`src/rtl/v_prbs_gen_132_if.sv`:
```
// Handshake/data bundle for the PRBS31 burst generator.
// V_PRBS_GEN_ERR_INJ_EN adds the single-bit error-injection controls.
interface v_prbs_gen_132_if #(
  parameter int WIDTH = 132
);
  logic             start;
  logic [31:0]      num_words;
`ifdef V_PRBS_GEN_ERR_INJ_EN
  logic [31:0]      inj_word;
  logic [7:0]       inj_bit;
`endif
  logic [WIDTH-1:0] bit_tx;
  logic             tx_valid;
  logic [WIDTH-1:0] bit_ref;
  logic             ref_valid;
  logic             busy;
  logic             done;
  logic [31:0]      word_cnt;

  modport master (
    output start,
    output num_words,
`ifdef V_PRBS_GEN_ERR_INJ_EN
    output inj_word,
    output inj_bit,
`endif
    input  bit_tx,
    input  tx_valid,
    input  bit_ref,
    input  ref_valid,
    input  busy,
    input  done,
    input  word_cnt
  );

  modport slave (
    input  start,
    input  num_words,
`ifdef V_PRBS_GEN_ERR_INJ_EN
    input  inj_word,
    input  inj_bit,
`endif
    output bit_tx,
    output tx_valid,
    output bit_ref,
    output ref_valid,
    output busy,
    output done,
    output word_cnt
  );
endinterface

```
`src/rtl/v_prbs_gen_132.sv`:
```
// PRBS31 (x^31+x^28+1) burst source: WIDTH bits per clock on bit_tx, REF_DELAY-delayed copy on bit_ref.
// Optional V_PRBS_GEN_ERR_INJ_EN flips one chosen bit of one chosen word on bit_tx only.
module v_prbs_gen_132 #(
  parameter int          WIDTH     = 132,
  parameter int          REF_DELAY = 2,
  parameter logic [30:0] SEED      = 31'h7FFFFFFF
) (
  input  logic               clk,
  input  logic               rst,
  v_prbs_gen_132_if.slave    bus
);

  localparam logic [30:0] LFSR_INIT  = (SEED == 31'd0) ? 31'h7FFFFFFF : SEED;
  localparam logic [4:0]  DRAIN_LAST = 5'(REF_DELAY - 1);

  typedef enum logic [1:0] {S_IDLE, S_RUN, S_DRAIN, S_DONE} state_t;

  state_t           r_state;
  state_t           w_state_next;
  logic [30:0]      r_lfsr;
  logic [30:0]      w_lfsr_next;
  logic [WIDTH-1:0] w_word;
  logic [31:0]      r_num_words;
  logic [31:0]      r_word_cnt;
  logic [4:0]       r_drain_cnt;
  logic [WIDTH-1:0] r_tx_word;
  logic             r_tx_valid;
  logic [WIDTH-1:0] r_ref_data [REF_DELAY];
  logic             r_ref_vld  [REF_DELAY];
  logic             w_last_word;

  // WIDTH serial LFSR steps unrolled; bit 0 is the earliest emitted bit
  always_comb begin
    logic [30:0] s;
    logic        n;
    s      = r_lfsr;
    w_word = '0;
    for (int k = 0; k < WIDTH; k++) begin
      n         = s[30] ^ s[27];
      w_word[k] = n;
      s         = {s[29:0], n};
    end
    w_lfsr_next = s;
  end

  assign w_last_word = (r_word_cnt == r_num_words - 32'd1);

  always_ff @(posedge clk or posedge rst) begin
    if (rst) r_state <= S_IDLE;
    else     r_state <= w_state_next;
  end

  always_comb begin
    w_state_next = r_state;
    case (r_state)
      S_IDLE:  if (bus.start) w_state_next = (bus.num_words != 32'd0) ? S_RUN : S_DONE;
      S_RUN:   if (w_last_word) w_state_next = S_DRAIN;
      S_DRAIN: if (r_drain_cnt == DRAIN_LAST) w_state_next = S_DONE;
      S_DONE:  w_state_next = S_IDLE;
      default: w_state_next = S_IDLE;
    endcase
  end

`ifdef V_PRBS_GEN_ERR_INJ_EN
  logic [31:0]      r_inj_word;
  logic [7:0]       r_inj_bit;
  logic [WIDTH-1:0] r_inj_mask;
  logic             w_inj_hit;

  assign w_inj_hit = (r_inj_word != 32'd0) && (r_word_cnt + 32'd1 == r_inj_word) &&
                     ({24'd0, r_inj_bit} < 32'(WIDTH));

  // Mask is registered beside the clean word so the reference path never sees it
  always_ff @(posedge clk or posedge rst) begin
    if (rst) begin
      r_inj_word <= '0;
      r_inj_bit  <= '0;
      r_inj_mask <= '0;
    end else begin
      if (r_state == S_IDLE && bus.start) begin
        r_inj_word <= bus.inj_word;
        r_inj_bit  <= bus.inj_bit;
      end
      if (r_state == S_RUN && w_inj_hit) r_inj_mask <= WIDTH'(1) << r_inj_bit;
      else                               r_inj_mask <= '0;
    end
  end

  assign bus.bit_tx = r_tx_word ^ r_inj_mask;
`else
  assign bus.bit_tx = r_tx_word;
`endif

  always_ff @(posedge clk or posedge rst) begin
    if (rst) begin
      r_lfsr      <= LFSR_INIT;
      r_num_words <= '0;
      r_word_cnt  <= '0;
      r_drain_cnt <= '0;
      r_tx_word   <= '0;
      r_tx_valid  <= 1'b0;
    end else begin
      case (r_state)
        S_IDLE: begin
          if (bus.start) begin
            r_num_words <= bus.num_words;
            r_word_cnt  <= '0;
            r_lfsr      <= LFSR_INIT;
          end
        end
        S_RUN: begin
          r_tx_word   <= w_word;
          r_tx_valid  <= 1'b1;
          r_word_cnt  <= r_word_cnt + 32'd1;
          r_lfsr      <= w_lfsr_next;
          r_drain_cnt <= '0;
        end
        S_DRAIN: begin
          r_tx_word   <= '0;
          r_tx_valid  <= 1'b0;
          r_drain_cnt <= r_drain_cnt + 5'd1;
        end
        default: ;
      endcase
    end
  end

  // Reference delay line runs freely; it flushes to zero between bursts
  always_ff @(posedge clk or posedge rst) begin
    if (rst) begin
      for (int i = 0; i < REF_DELAY; i++) begin
        r_ref_data[i] <= '0;
        r_ref_vld[i]  <= 1'b0;
      end
    end else begin
      r_ref_data[0] <= r_tx_word;
      r_ref_vld[0]  <= r_tx_valid;
      for (int i = 1; i < REF_DELAY; i++) begin
        r_ref_data[i] <= r_ref_data[i-1];
        r_ref_vld[i]  <= r_ref_vld[i-1];
      end
    end
  end

  assign bus.tx_valid  = r_tx_valid;
  assign bus.bit_ref   = r_ref_data[REF_DELAY-1];
  assign bus.ref_valid = r_ref_vld[REF_DELAY-1];
  assign bus.busy      = (r_state != S_IDLE);
  assign bus.done      = (r_state == S_DONE);
  assign bus.word_cnt  = r_word_cnt;

endmodule

```
`src/flat_wrapper.sv`:
```
// flat-port wrapper written by rule: the top's interface ports become plain ports
module v_prbs_gen_132_flat 
#(
  parameter int          WIDTH     = 132,
  parameter int          REF_DELAY = 2,
  parameter logic [30:0] SEED      = 31'h7FFFFFFF
)
  (clk, rst, bus_start, bus_num_words, bus_bit_tx, bus_tx_valid, bus_bit_ref, bus_ref_valid, bus_busy, bus_done, bus_word_cnt);
  v_prbs_gen_132_if #(.WIDTH(WIDTH)) bus_i ();
  input  logic clk;
  input  logic rst;
  input wire logic [$bits(bus_i.start)-1:0] bus_start;
  input wire logic [$bits(bus_i.num_words)-1:0] bus_num_words;
  output wire logic [$bits(bus_i.bit_tx)-1:0] bus_bit_tx;
  output wire logic [$bits(bus_i.tx_valid)-1:0] bus_tx_valid;
  output wire logic [$bits(bus_i.bit_ref)-1:0] bus_bit_ref;
  output wire logic [$bits(bus_i.ref_valid)-1:0] bus_ref_valid;
  output wire logic [$bits(bus_i.busy)-1:0] bus_busy;
  output wire logic [$bits(bus_i.done)-1:0] bus_done;
  output wire logic [$bits(bus_i.word_cnt)-1:0] bus_word_cnt;
  assign bus_i.start = bus_start;
  assign bus_i.num_words = bus_num_words;
  assign bus_bit_tx = bus_i.bit_tx;
  assign bus_tx_valid = bus_i.tx_valid;
  assign bus_bit_ref = bus_i.bit_ref;
  assign bus_ref_valid = bus_i.ref_valid;
  assign bus_busy = bus_i.busy;
  assign bus_done = bus_i.done;
  assign bus_word_cnt = bus_i.word_cnt;
  v_prbs_gen_132 #(.WIDTH(WIDTH), .REF_DELAY(REF_DELAY), .SEED(SEED)) u_core (.clk(clk), .rst(rst), .bus(bus_i));
endmodule
```
`config.mk`:
```
export PLATFORM = ihp-sg13g2
export DESIGN_NAME = v_prbs_gen_132_flat
export DESIGN_NICKNAME = d
export VERILOG_FILES = /design/src/rtl/v_prbs_gen_132_if.sv /design/src/rtl/v_prbs_gen_132.sv /design/src/flat_wrapper.sv
export SDC_FILE = /design/constraint.sdc
export NUM_CORES = 1
export LEC_CHECK = 0
export BUFFER_PORTS_ARGS = -buffer_cell sg13g2_buf_2
export CORE_AREA = 18 18 257 319
export CTS_BUF_LIST = sg13g2_buf_8
export DETAILED_ROUTE_END_ITERATION = 10
export DIE_AREA = 0 0 275 337
export PLACE_DENSITY = 0.8
export SLEW_MARGIN = 25
export SYNTH_ARGS = -nofsm -noshare
export SYNTH_HDL_FRONTEND = slang
export SYNTH_SLANG_ARGS = --single-unit
```
`constraint.sdc`:
```
create_clock -name clk -period 10.95 [get_ports clk]
set_clock_uncertainty 0.2 [all_clocks]
set_input_delay 2.19 -clock clk [delete_from_list [all_inputs] [get_ports clk]]
set_output_delay 2.19 -clock clk [all_outputs]
set_load 0.01 [all_outputs]
```
==> metrics.cfg, run 1 <==
[routing]
wl_per_cell_um = 35.37
routed-wl-metal3_um = 29660
drt-total-wl_um = 75080
metal2_length_um = 42220
post-route-drc-count = 0
viasPerCell = 6.461
drtIter0Drc = 998
wl_metal4_um = 3183
dr.pass1.iters = 6
postRouteAntennaNets = 0
num_vias = 13720

[outcome]
violations = hold timing, fanout limit
status = finished with violations

[synth]
synthFlopType = dfrbpq_1
ys_ff_latch = 501
yosysWarnings = 1
syn_avg_cell_area_um2 = 21.41
synth_fp_nets = 1713
post_synth_num_cell_types = 32
syn-cell-area_um2 = 35930
syn_inst = 1678
yosysSeqAreaShare = 0.6831

[clocking]
clock-sinks = 501
cts-htree-levels = 4
root_buffer = buf_8
clock_latency_ps = 350
cts.reportedPaths.clkPinSlew_ps = 30
cts_tree = done
cts_made_buffers = 80
cts.path.max_buffers = 3

[timing]
rsz0062_at_grt = false
final-setup-viol-count = 0
worstMarginPinSlew_ps = 632.3
slew_violations = 0
relSlewSlack = 0.7478
drv_fanout = 1
fin_crit_sh = 0.3846
hold_slack_ps = -5.616
period_minus_slack_ps = 4211
hold_viol_final = 7
max_clock_freq_mhz = 237.5
setup_tns_ps = 0

[floorplan]
die_area_um2 = 92680
die_w_um = 275
io_pins = 335
start_util = 0.5044
fp.dieH_um = 337
placeableCoreArea_um2 = 71240
tapCellCount = 0
row_count = 79

[critical_path]
critPathBufInv = 10
cp-end-kind = async pin
path_cells = buf_2, inv_2, buf_1, buf_1, buf_1, buf_1, buf_1, buf_1, buf_1, buf_1
crit_required_ps = 10920
slowest_stage = buf_1
cp_top_family = buffers and inverters
worst-setup-path-type = input port to async pin
cp_max_fo = 8
critPathArrivalTime_ps = 4180
crit_path_start_kind = input port
crit_path_frequent_cell = buf_1
slowest_delay_ps = 250

[finish]
nets = 2158
area_delta_synth_final_pct = 16.38
drive_gt1_frac = 0.1988
fill_cells = 3348
antenna_cells = 0

[pwr]
leakagePower_nw = 2174
powerDensity_nw_per_um2 = 167.5
peakVddDrop_uv = 1964

[placed_design]
dp_hpwl_um = 55420
gp_congestion = 0.5469
io_buffers = 334

[grt]
grt_pass1_vias = 13540
grt_max_degree = 17
grt_first_pass_wirelength_um = 109600
globalRouteTotalUtil = 0.1033
antenna_found_initial = 0
grt_overflow = 0

[hold_path]
hold_path_class = register to register

[flow_run]
drv_cap = 0

-- cells in the mapped netlist (2+ instances only) --
| library cell | count | area share |
|---|---|---|
| nor4_2 | 4 | 0.0024 |
| a21o_1 | 6 | 0.0021 |
| xor2_1 | 95 | 0.038 |
| and4_1 | 4 | 0.0016 |
| nor4_1 | 19 | 0.0058 |
| and2_1 | 14 | 0.0035 |
| inv_1 | 161 | 0.024 |
| a22oi_1 | 122 | 0.037 |
| or4_1 | 5 | 0.0020 |
| nor3_1 | 21 | 0.0053 |
| buf_1 | 228 | 0.046 |
| nor2b_1 | 6 | 0.0015 |
| and3_1 | 2 | 0.00071 |
| nand2_1 | 75 | 0.015 |
| buf_4 | 2 | 0.00081 |
| a221oi_1 | 3 | 0.0012 |
| dfrbpq_1 | 501 | 0.68 |
| o21ai_1 | 86 | 0.022 |
| nand4_1 | 13 | 0.0039 |
| or3_1 | 2 | 0.00071 |
| nor2_1 | 65 | 0.013 |
| nand3b_1 | 8 | 0.0028 |
| nand2b_1 | 14 | 0.0035 |
| xnor2_1 | 76 | 0.031 |
| buf_8 | 12 | 0.0079 |
| mux2_1 | 39 | 0.020 |
| a21oi_1 | 67 | 0.017 |
| buf_2 | 2 | 0.00050 |
| nand3_1 | 23 | 0.0058 |
-- state kept, by name, summed over array words and instances (netlist names) --
| name | cells |
|---|---|
| u_core.bus.bit_ref | 132 |
| u_core.bus.bit_tx | 132 |
| u_core.bus.ref_valid | 1 |
| u_core.bus.tx_valid | 1 |
| u_core.bus.word_cnt | 32 |
| u_core.r_drain_cnt | 5 |
| u_core.r_lfsr | 31 |
| u_core.r_num_words | 32 |
| u_core.r_ref_data | 132 |
| u_core.r_ref_vld | 1 |
| u_core.r_state | 2 |
-- metal layers --
| layer | share of wire | global-route usage | vias up |
|---|---|---|---|
| Metal1 | - | - | 6716 |
| Metal3 | 0.40 | 0.1423 | 413 |
| Metal5 | 0.00024 | 0 | - |
| Metal4 | 0.042 | 0.006300 | 3 |
| Metal2 | 0.56 | 0.2815 | 6584 |
-- what timing repair did --
item / in CTS / in global routing
hold buffers: 93 / 13
resized for setup: 0 / 0
endpoints found under the hold margin: 93 / 14
setup buffers: 0 / 0
-- stage by stage --
stage	instance area, µm²	utilization	worst slack (ps)	cells	total power, mW
2_1_floorplan	35940	-	4119	1678	5.060
3_3_place_gp	38160	0.5356	6524	1935	5.720
3_5_place_dp	38160	0.5356	6429	1935	5.779
4_1_cts	41610	0.5841	6768	2110	6.950
5_1_grt	41820	0.5870	6608	2123	7.308
6_report	41820	0.5870	6739	2123	7.006
-- worst paths after layout --
check,startpoint,endpoint,slack (ps),depth (start not counted)
worst max-delay path,rst,u_core.r_ref_data[132]$_DFF_PP0_,6740,10
worst min-delay path,u_core.r_ref_data[189]$_DFF_PP0_,u_core.bus.bit_ref[57]$_DFF_PP0_,-6,0
worst max register to register,u_core.r_num_words[0]$_DFFE_PP0P_,u_core.r_state[1]$_DFFE_PP0P_,8370,9
worst min register to register,u_core.r_ref_data[189]$_DFF_PP0_,u_core.bus.bit_ref[57]$_DFF_PP0_,-6,0
max in group clk,bus_start,u_core.r_lfsr[25]$_DFFE_PP1P_,7370,9
min in group asynchronous,rst,u_core.bus.bit_ref[95]$_DFF_PP0_,1900,2
-- cells in the final DEF, fill, tap and decap left out --
cell / n
xor2_1: 95
or4_1: 5
and2_1: 14
dfrbpq_1: 501
buf_8: 82
nor2_1: 65
nor4_1: 19
nand2b_1: 14
xnor2_1: 76
inv_1: 160
and3_1: 2
buf_2: 334
a21oi_1: 67
a22oi_1: 122
nand2_1: 75
and4_1: 4
or2_1: 1
a221oi_1: 3
dlygate4sd3_1: 106
nand4_1: 13
inv_2: 2
buf_1: 168
nor3_1: 21
mux2_1: 39
nand3_1: 23
nand3b_1: 8
o21ai_1: 86
or3_1: 2
nor4_2: 4
nor2b_1: 6
a21o_1: 6
-- report_power, final --
part	switching, mW	internal [mW]
sequential	0.415	3.69
clock	0.437	0.551
combinational	0.968	0.943
total	1.82	5.18
-- worst register-to-register path, stage delays in order, from the launching register on --
cell	delay, ps
dfrbpq_1	230
nor4_2	370
nand4_1	460
buf_1	220
nor4_1	230
mux2_1	170
nand3_1	90
a22oi_1	120
and4_1	220
a21o_1	140
-- kinds of logic after synthesis --
family / share of synthesized area
simple gates: 0.06822
compound gates: 0.07880
mux: 0.01969
buf+inv: 0.08110
flops: 0.6831
xor+xnor: 0.06908
-- area by class of cell --
type	instances	area (µm²)	area share
repair buffers	608	5980	0.1430
inverters	162	885.4	0.02117
clock buffers	82	1934	0.04625
flip-flops and latches	501	24540	0.5869
multi-input cells	770	8477	0.2027
Note: power is estimated with default switching activity, not from simulation.
==> inputs of run 2 (changes only) <==
Settings changed: ABC_AREA set to 1, CORE_AREA 18 18 257 319 to 18 18 241 299, DIE_AREA 0 0 275 337 to 0 0 259 317, PLACE_DENSITY 0.8 to 0.85.
Clock period 10.95 ns to 4 ns, I/O delays scaled along.
==> run 2 against run 1 <==
Compared with the run above:
- via count is 1.3% lower
- global-route usage is 1.2 points higher
- wire length is 1.1% lower
- final area is 1.8% lower
- the flow still finishes with violations (hold timing, fanout limit)
- die area is 11% lower
- power grew to 2.6 times the previous value
- sequential cell count stayed put
- sequential power grew to 2.6 times the previous value
- critical path depth is 12 higher
- area after synthesis is 2.9% lower
- clock power grew to 2.8 times the previous value
==> metrics.cfg, run 2 <==
[pwr]
seqPwrFrac = 0.577  ; was 0.586
p_comb_frac = 0.275  ; was 0.273
peakVddDrop_uv = 6358  ; was 1964 µV
swShare = 0.2711  ; was 0.2597
p_int_mw = 13.53  ; was 5.185 mW
power_switching_mw = 5.033  ; was 1.819 mW
leakagePower_nw = 1661  ; was 2174 nW
powerDensity_nw_per_um2 = 451.9  ; was 167.5 nW/µm²
p_clk_frac = 0.148  ; was 0.141

[synth]
syn_inst = 1663  ; was 1678
synthFlopType = dfrbpq_1  ; unchanged
synth_top_area_share = 0.7036  ; was 0.6831
post_synth_num_cell_types = 29  ; was 32
yosysMostFrequentCell = dfrbpq_1  ; unchanged
syn_avg_cell_area_um2 = 20.98  ; was 21.41 µm²
yosys-top-cells-count = 501 x dfrbpq_1, 229 x o21ai_1, 217 x nand2_1  ; was 501 x dfrbpq_1, 228 x buf_1, 161 x inv_1
ys_ff_latch = 501  ; unchanged
synth_top_area_cell = dfrbpq_1  ; unchanged
yosysWarnings = 1  ; unchanged
yosysSeqAreaShare = 0.7036  ; was 0.6831
synth_fp_nets = 1698  ; was 1713
yosys-top-cells-area = dfrbpq_1 70%, o21ai_1 6.0%, xnor2_1 4.5%  ; was dfrbpq_1 68%, buf_1 4.6%, xor2_1 3.8%
syn-cell-area_um2 = 34880  ; was 35930 µm²

[clocking]
cts.path.max_buffers = 3  ; unchanged
cts-htree-levels = 4  ; unchanged
cts_made_buffers = 80  ; unchanged
cts_tree = done  ; unchanged
cts.reportedPaths.clkPinSlew_ps = 30  ; about the same
root_buffer = buf_8  ; unchanged
clock_latency_ps = 340  ; was 350 ps
clock-sinks = 501  ; unchanged

[timing]
max_clock_freq_mhz = 274.3
relSlewSlack = 0.7337  ; was 0.7478
drv_fanout = 1  ; unchanged
setup_tns_ps = 0  ; unchanged
hold_slack_ps = -1.402  ; was -5.616 ps
worstMarginPinSlew_ps = 667.6  ; was 632.3 ps
fin_crit_sh = 0.9115
rsz0062_at_grt = false  ; unchanged
slew_violations = 0  ; unchanged
period_minus_slack_ps = 3646
setup_ws_ps = 353.9  ; was 6739 ps
final-setup-viol-count = 0  ; unchanged
hold_viol_final = 3  ; was 7

[grt]
antenna_found_initial = 0  ; unchanged
grt_max_degree = 17  ; unchanged
grt_pass1_vias = 13350  ; was 13540
grt_overflow = 0  ; unchanged
grt_first_pass_wirelength_um = 109200  ; was 109600 µm
globalRouteTotalUtil = 0.1156  ; was 0.1033

[finish]
area_delta_synth_final_pct = 17.76  ; was 16.38%
final_cell_mix = 501 x dfrbpq_1, 336 x buf_2, 229 x o21ai_1  ; was 501 x dfrbpq_1, 334 x buf_2, 168 x buf_1
nets = 2162  ; was 2158
drive_gt1_frac = 0.2069  ; was 0.1988
mostFrequentLayoutCell = dfrbpq_1  ; unchanged
utilization = 0.6594  ; was 0.5870
antenna_cells = 0  ; unchanged

[floorplan]
row_count = 74  ; was 79
fp.dieH_um = 317  ; was 337 µm
io_pins = 335  ; unchanged
die_w_um = 259  ; was 275 µm
placeableCoreArea_um2 = 62300  ; was 71240 µm²
start_util = 0.5599  ; was 0.5044
tapCellCount = 0  ; unchanged
die_area_um2 = 82100  ; was 92680 µm²

[critical_path]
slowest_stage = nand4_1  ; was buf_1
r2r_slack_ps = 350  ; was 8370 ps
crit_required_ps = 4030  ; was 10920 ps
crit_path_start_kind = register  ; was input port
cp_max_fo = 5  ; was 8
rr_endpoint = u_core.r_state[1]$_DFFE_PP0P_  ; unchanged
crit_path_frequent_cell = nand2_2  ; was buf_1
cp-end-kind = register  ; was async pin
r2r_cells = 22  ; was 9
path_cells = nor2_2, nand4_1, nor3_2, nand4_1, nor3_2, nand4_1, buf_2, nor3_2, nand4_1, nor3_2, nand4_1, nor3_2, nand3_1, nor2_2, nand3_1, nand2_2, nand2_2, nor2_2, nand2_2, nand2_2, nand2_2, nand2_2  ; was buf_2, inv_2, buf_1, buf_1, buf_1, buf_1, buf_1, buf_1, buf_1, buf_1
slowest_delay_ps = 310  ; was 250 ps
worst-setup-path-type = register to register  ; was input port to async pin
critPathArrivalTime_ps = 3670  ; was 4180 ps
timing.rr.start = u_core.r_num_words[0]$_DFFE_PP0P_  ; unchanged

[routing]
post-route-drc-count = 0  ; unchanged
wl_per_cell_um = 34.89  ; was 35.37 µm
postRouteAntennaNets = 0  ; unchanged
num_vias = 13540  ; was 13720
top_layer = Metal5  ; unchanged
routed-wl-metal3_um = 28410  ; was 29660 µm
drt-total-wl_um = 74220  ; was 75080 µm
drtIter0Drc = 1008  ; was 998
wl_metal4_um = 4037  ; was 3183 µm
metal2_length_um = 41640  ; was 42220 µm
viasPerCell = 6.368  ; was 6.461
dr.pass1.iters = 5  ; was 6

[placed_design]
io_buffers = 334  ; unchanged
dp_hpwl_um = 52250  ; was 55420 µm
post-place-ws_ps = 331.5  ; was 6429 ps
gp_congestion = 0.5627  ; was 0.5469

[flow_run]
drv_cap = 0  ; unchanged

[hold_path]
hold_path_class = register to register  ; unchanged
worstHoldStart = u_core.r_ref_data[141]$_DFF_PP0_  ; was u_core.r_ref_data[189]$_DFF_PP0_
worstHoldEndpoint = u_core.bus.bit_ref[9]$_DFF_PP0_  ; was u_core.bus.bit_ref[57]$_DFF_PP0_
worstHoldPathCells = 0  ; unchanged

[outcome]
violations = hold timing, fanout limit  ; unchanged
status = finished with violations  ; unchanged

## run 2: changes by cell type in the layout (fill, tap and decap cells not counted), moves of 15 or more
| cell | delta |
|---|---|
| a21oi_1 | -43 |
| nand2_1 | +142 |
| a22oi_1 | -113 |
| xnor2_1 | +33 |
| mux2_1 | -26 |
| xor2_1 | -57 |
| inv_1 | -15 |
| nor2_1 | -21 |
| buf_1 | -15 |
| o21ai_1 | +143 |
## run 2: cell type report
class                           count  area, µm²
Fill cell                        2661      21220
Clock buffer                       82       1934
Sequential cell                   501      24540
Multi-Input combinational cell    808       7992
Timing Repair Buffer              590       5808
Inverter                          146      800.2
## run 2: cells by family (layout without fill, tap and decap cells)
kind of cell    Yosys count  count (layout)  share of synthesized area
buf+inv                 354             818                    0.06746
simple gates            366             366                    0.08479
compound gates          282             282                    0.07619
flops                   501             501                     0.7036
mux                      13              13                   0.006762
xor+xnor                147             147                    0.06117
## run 2: repair_timing
item,in CTS,in global routing
setup buffers,0,2
hold buffers,101,0
gates resized for setup,0,1
hold endpoints to repair,101,0
setup endpoints to repair,0,4
## run 2: worst max-delay path by stage
stage,from,to,slack [ps],depth (start not counted)
6_report,u_core.r_num_words[0]$_DFFE_PP0P_,u_core.r_state[1]$_DFFE_PP0P_,350,22
4_1_cts,u_core.r_num_words[0]$_DFFE_PP0P_,u_core.r_state[1]$_DFFE_PP0P_,310,21
3_5_place_dp,u_core.r_num_words[0]$_DFFE_PP0P_,u_core.r_state[1]$_DFFE_PP0P_,330,21
3_3_place_gp,u_core.r_num_words[0]$_DFFE_PP0P_,u_core.r_state[1]$_DFFE_PP0P_,520,21
2_1_floorplan,rst,u_core.bus.bit_ref[0]$_DFF_PP0_,640,1
5_1_grt,u_core.r_num_words[1]$_DFFE_PP0P_,u_core.r_state[1]$_DFFE_PP0P_,40,22
## run 2: per-layer routing
layer	up-vias	track usage
Metal3	450	0.1555
Metal5	-	0
Metal4	16	0.007347
Metal2	6529	0.3141
Metal1	6549	-
## run 2: worst max-delay path: cells and delay by family (launching register included)
| kind | cells | cell delay, ps |
|---|---|---|
| and+or+nand+nor | 21 | 3010 |
| DFF | 1 | 200 |
| buffers and inverters | 1 | 110 |
## run 2: metrics by stage
step           power, mW  instances  area [µm²]
2_1_floorplan      13.25       1663       34890
3_3_place_gp       14.98       1942       37470
3_5_place_dp       15.19       1942       37470
4_1_cts            18.38       2125       41050
5_1_grt            19.36       2127       41080
6_report           18.56       2127       41080
## run 2: power groups by stage
stage	registers [mW]	logic [mW]	clock network [mW]
4_1_cts	10.7	5.02	2.71
2_1_floorplan	10.4	2.88	0
6_report	10.7	5.10	2.75
3_3_place_gp	10.6	4.35	0
3_5_place_dp	10.7	4.48	0
5_1_grt	10.9	5.56	2.94
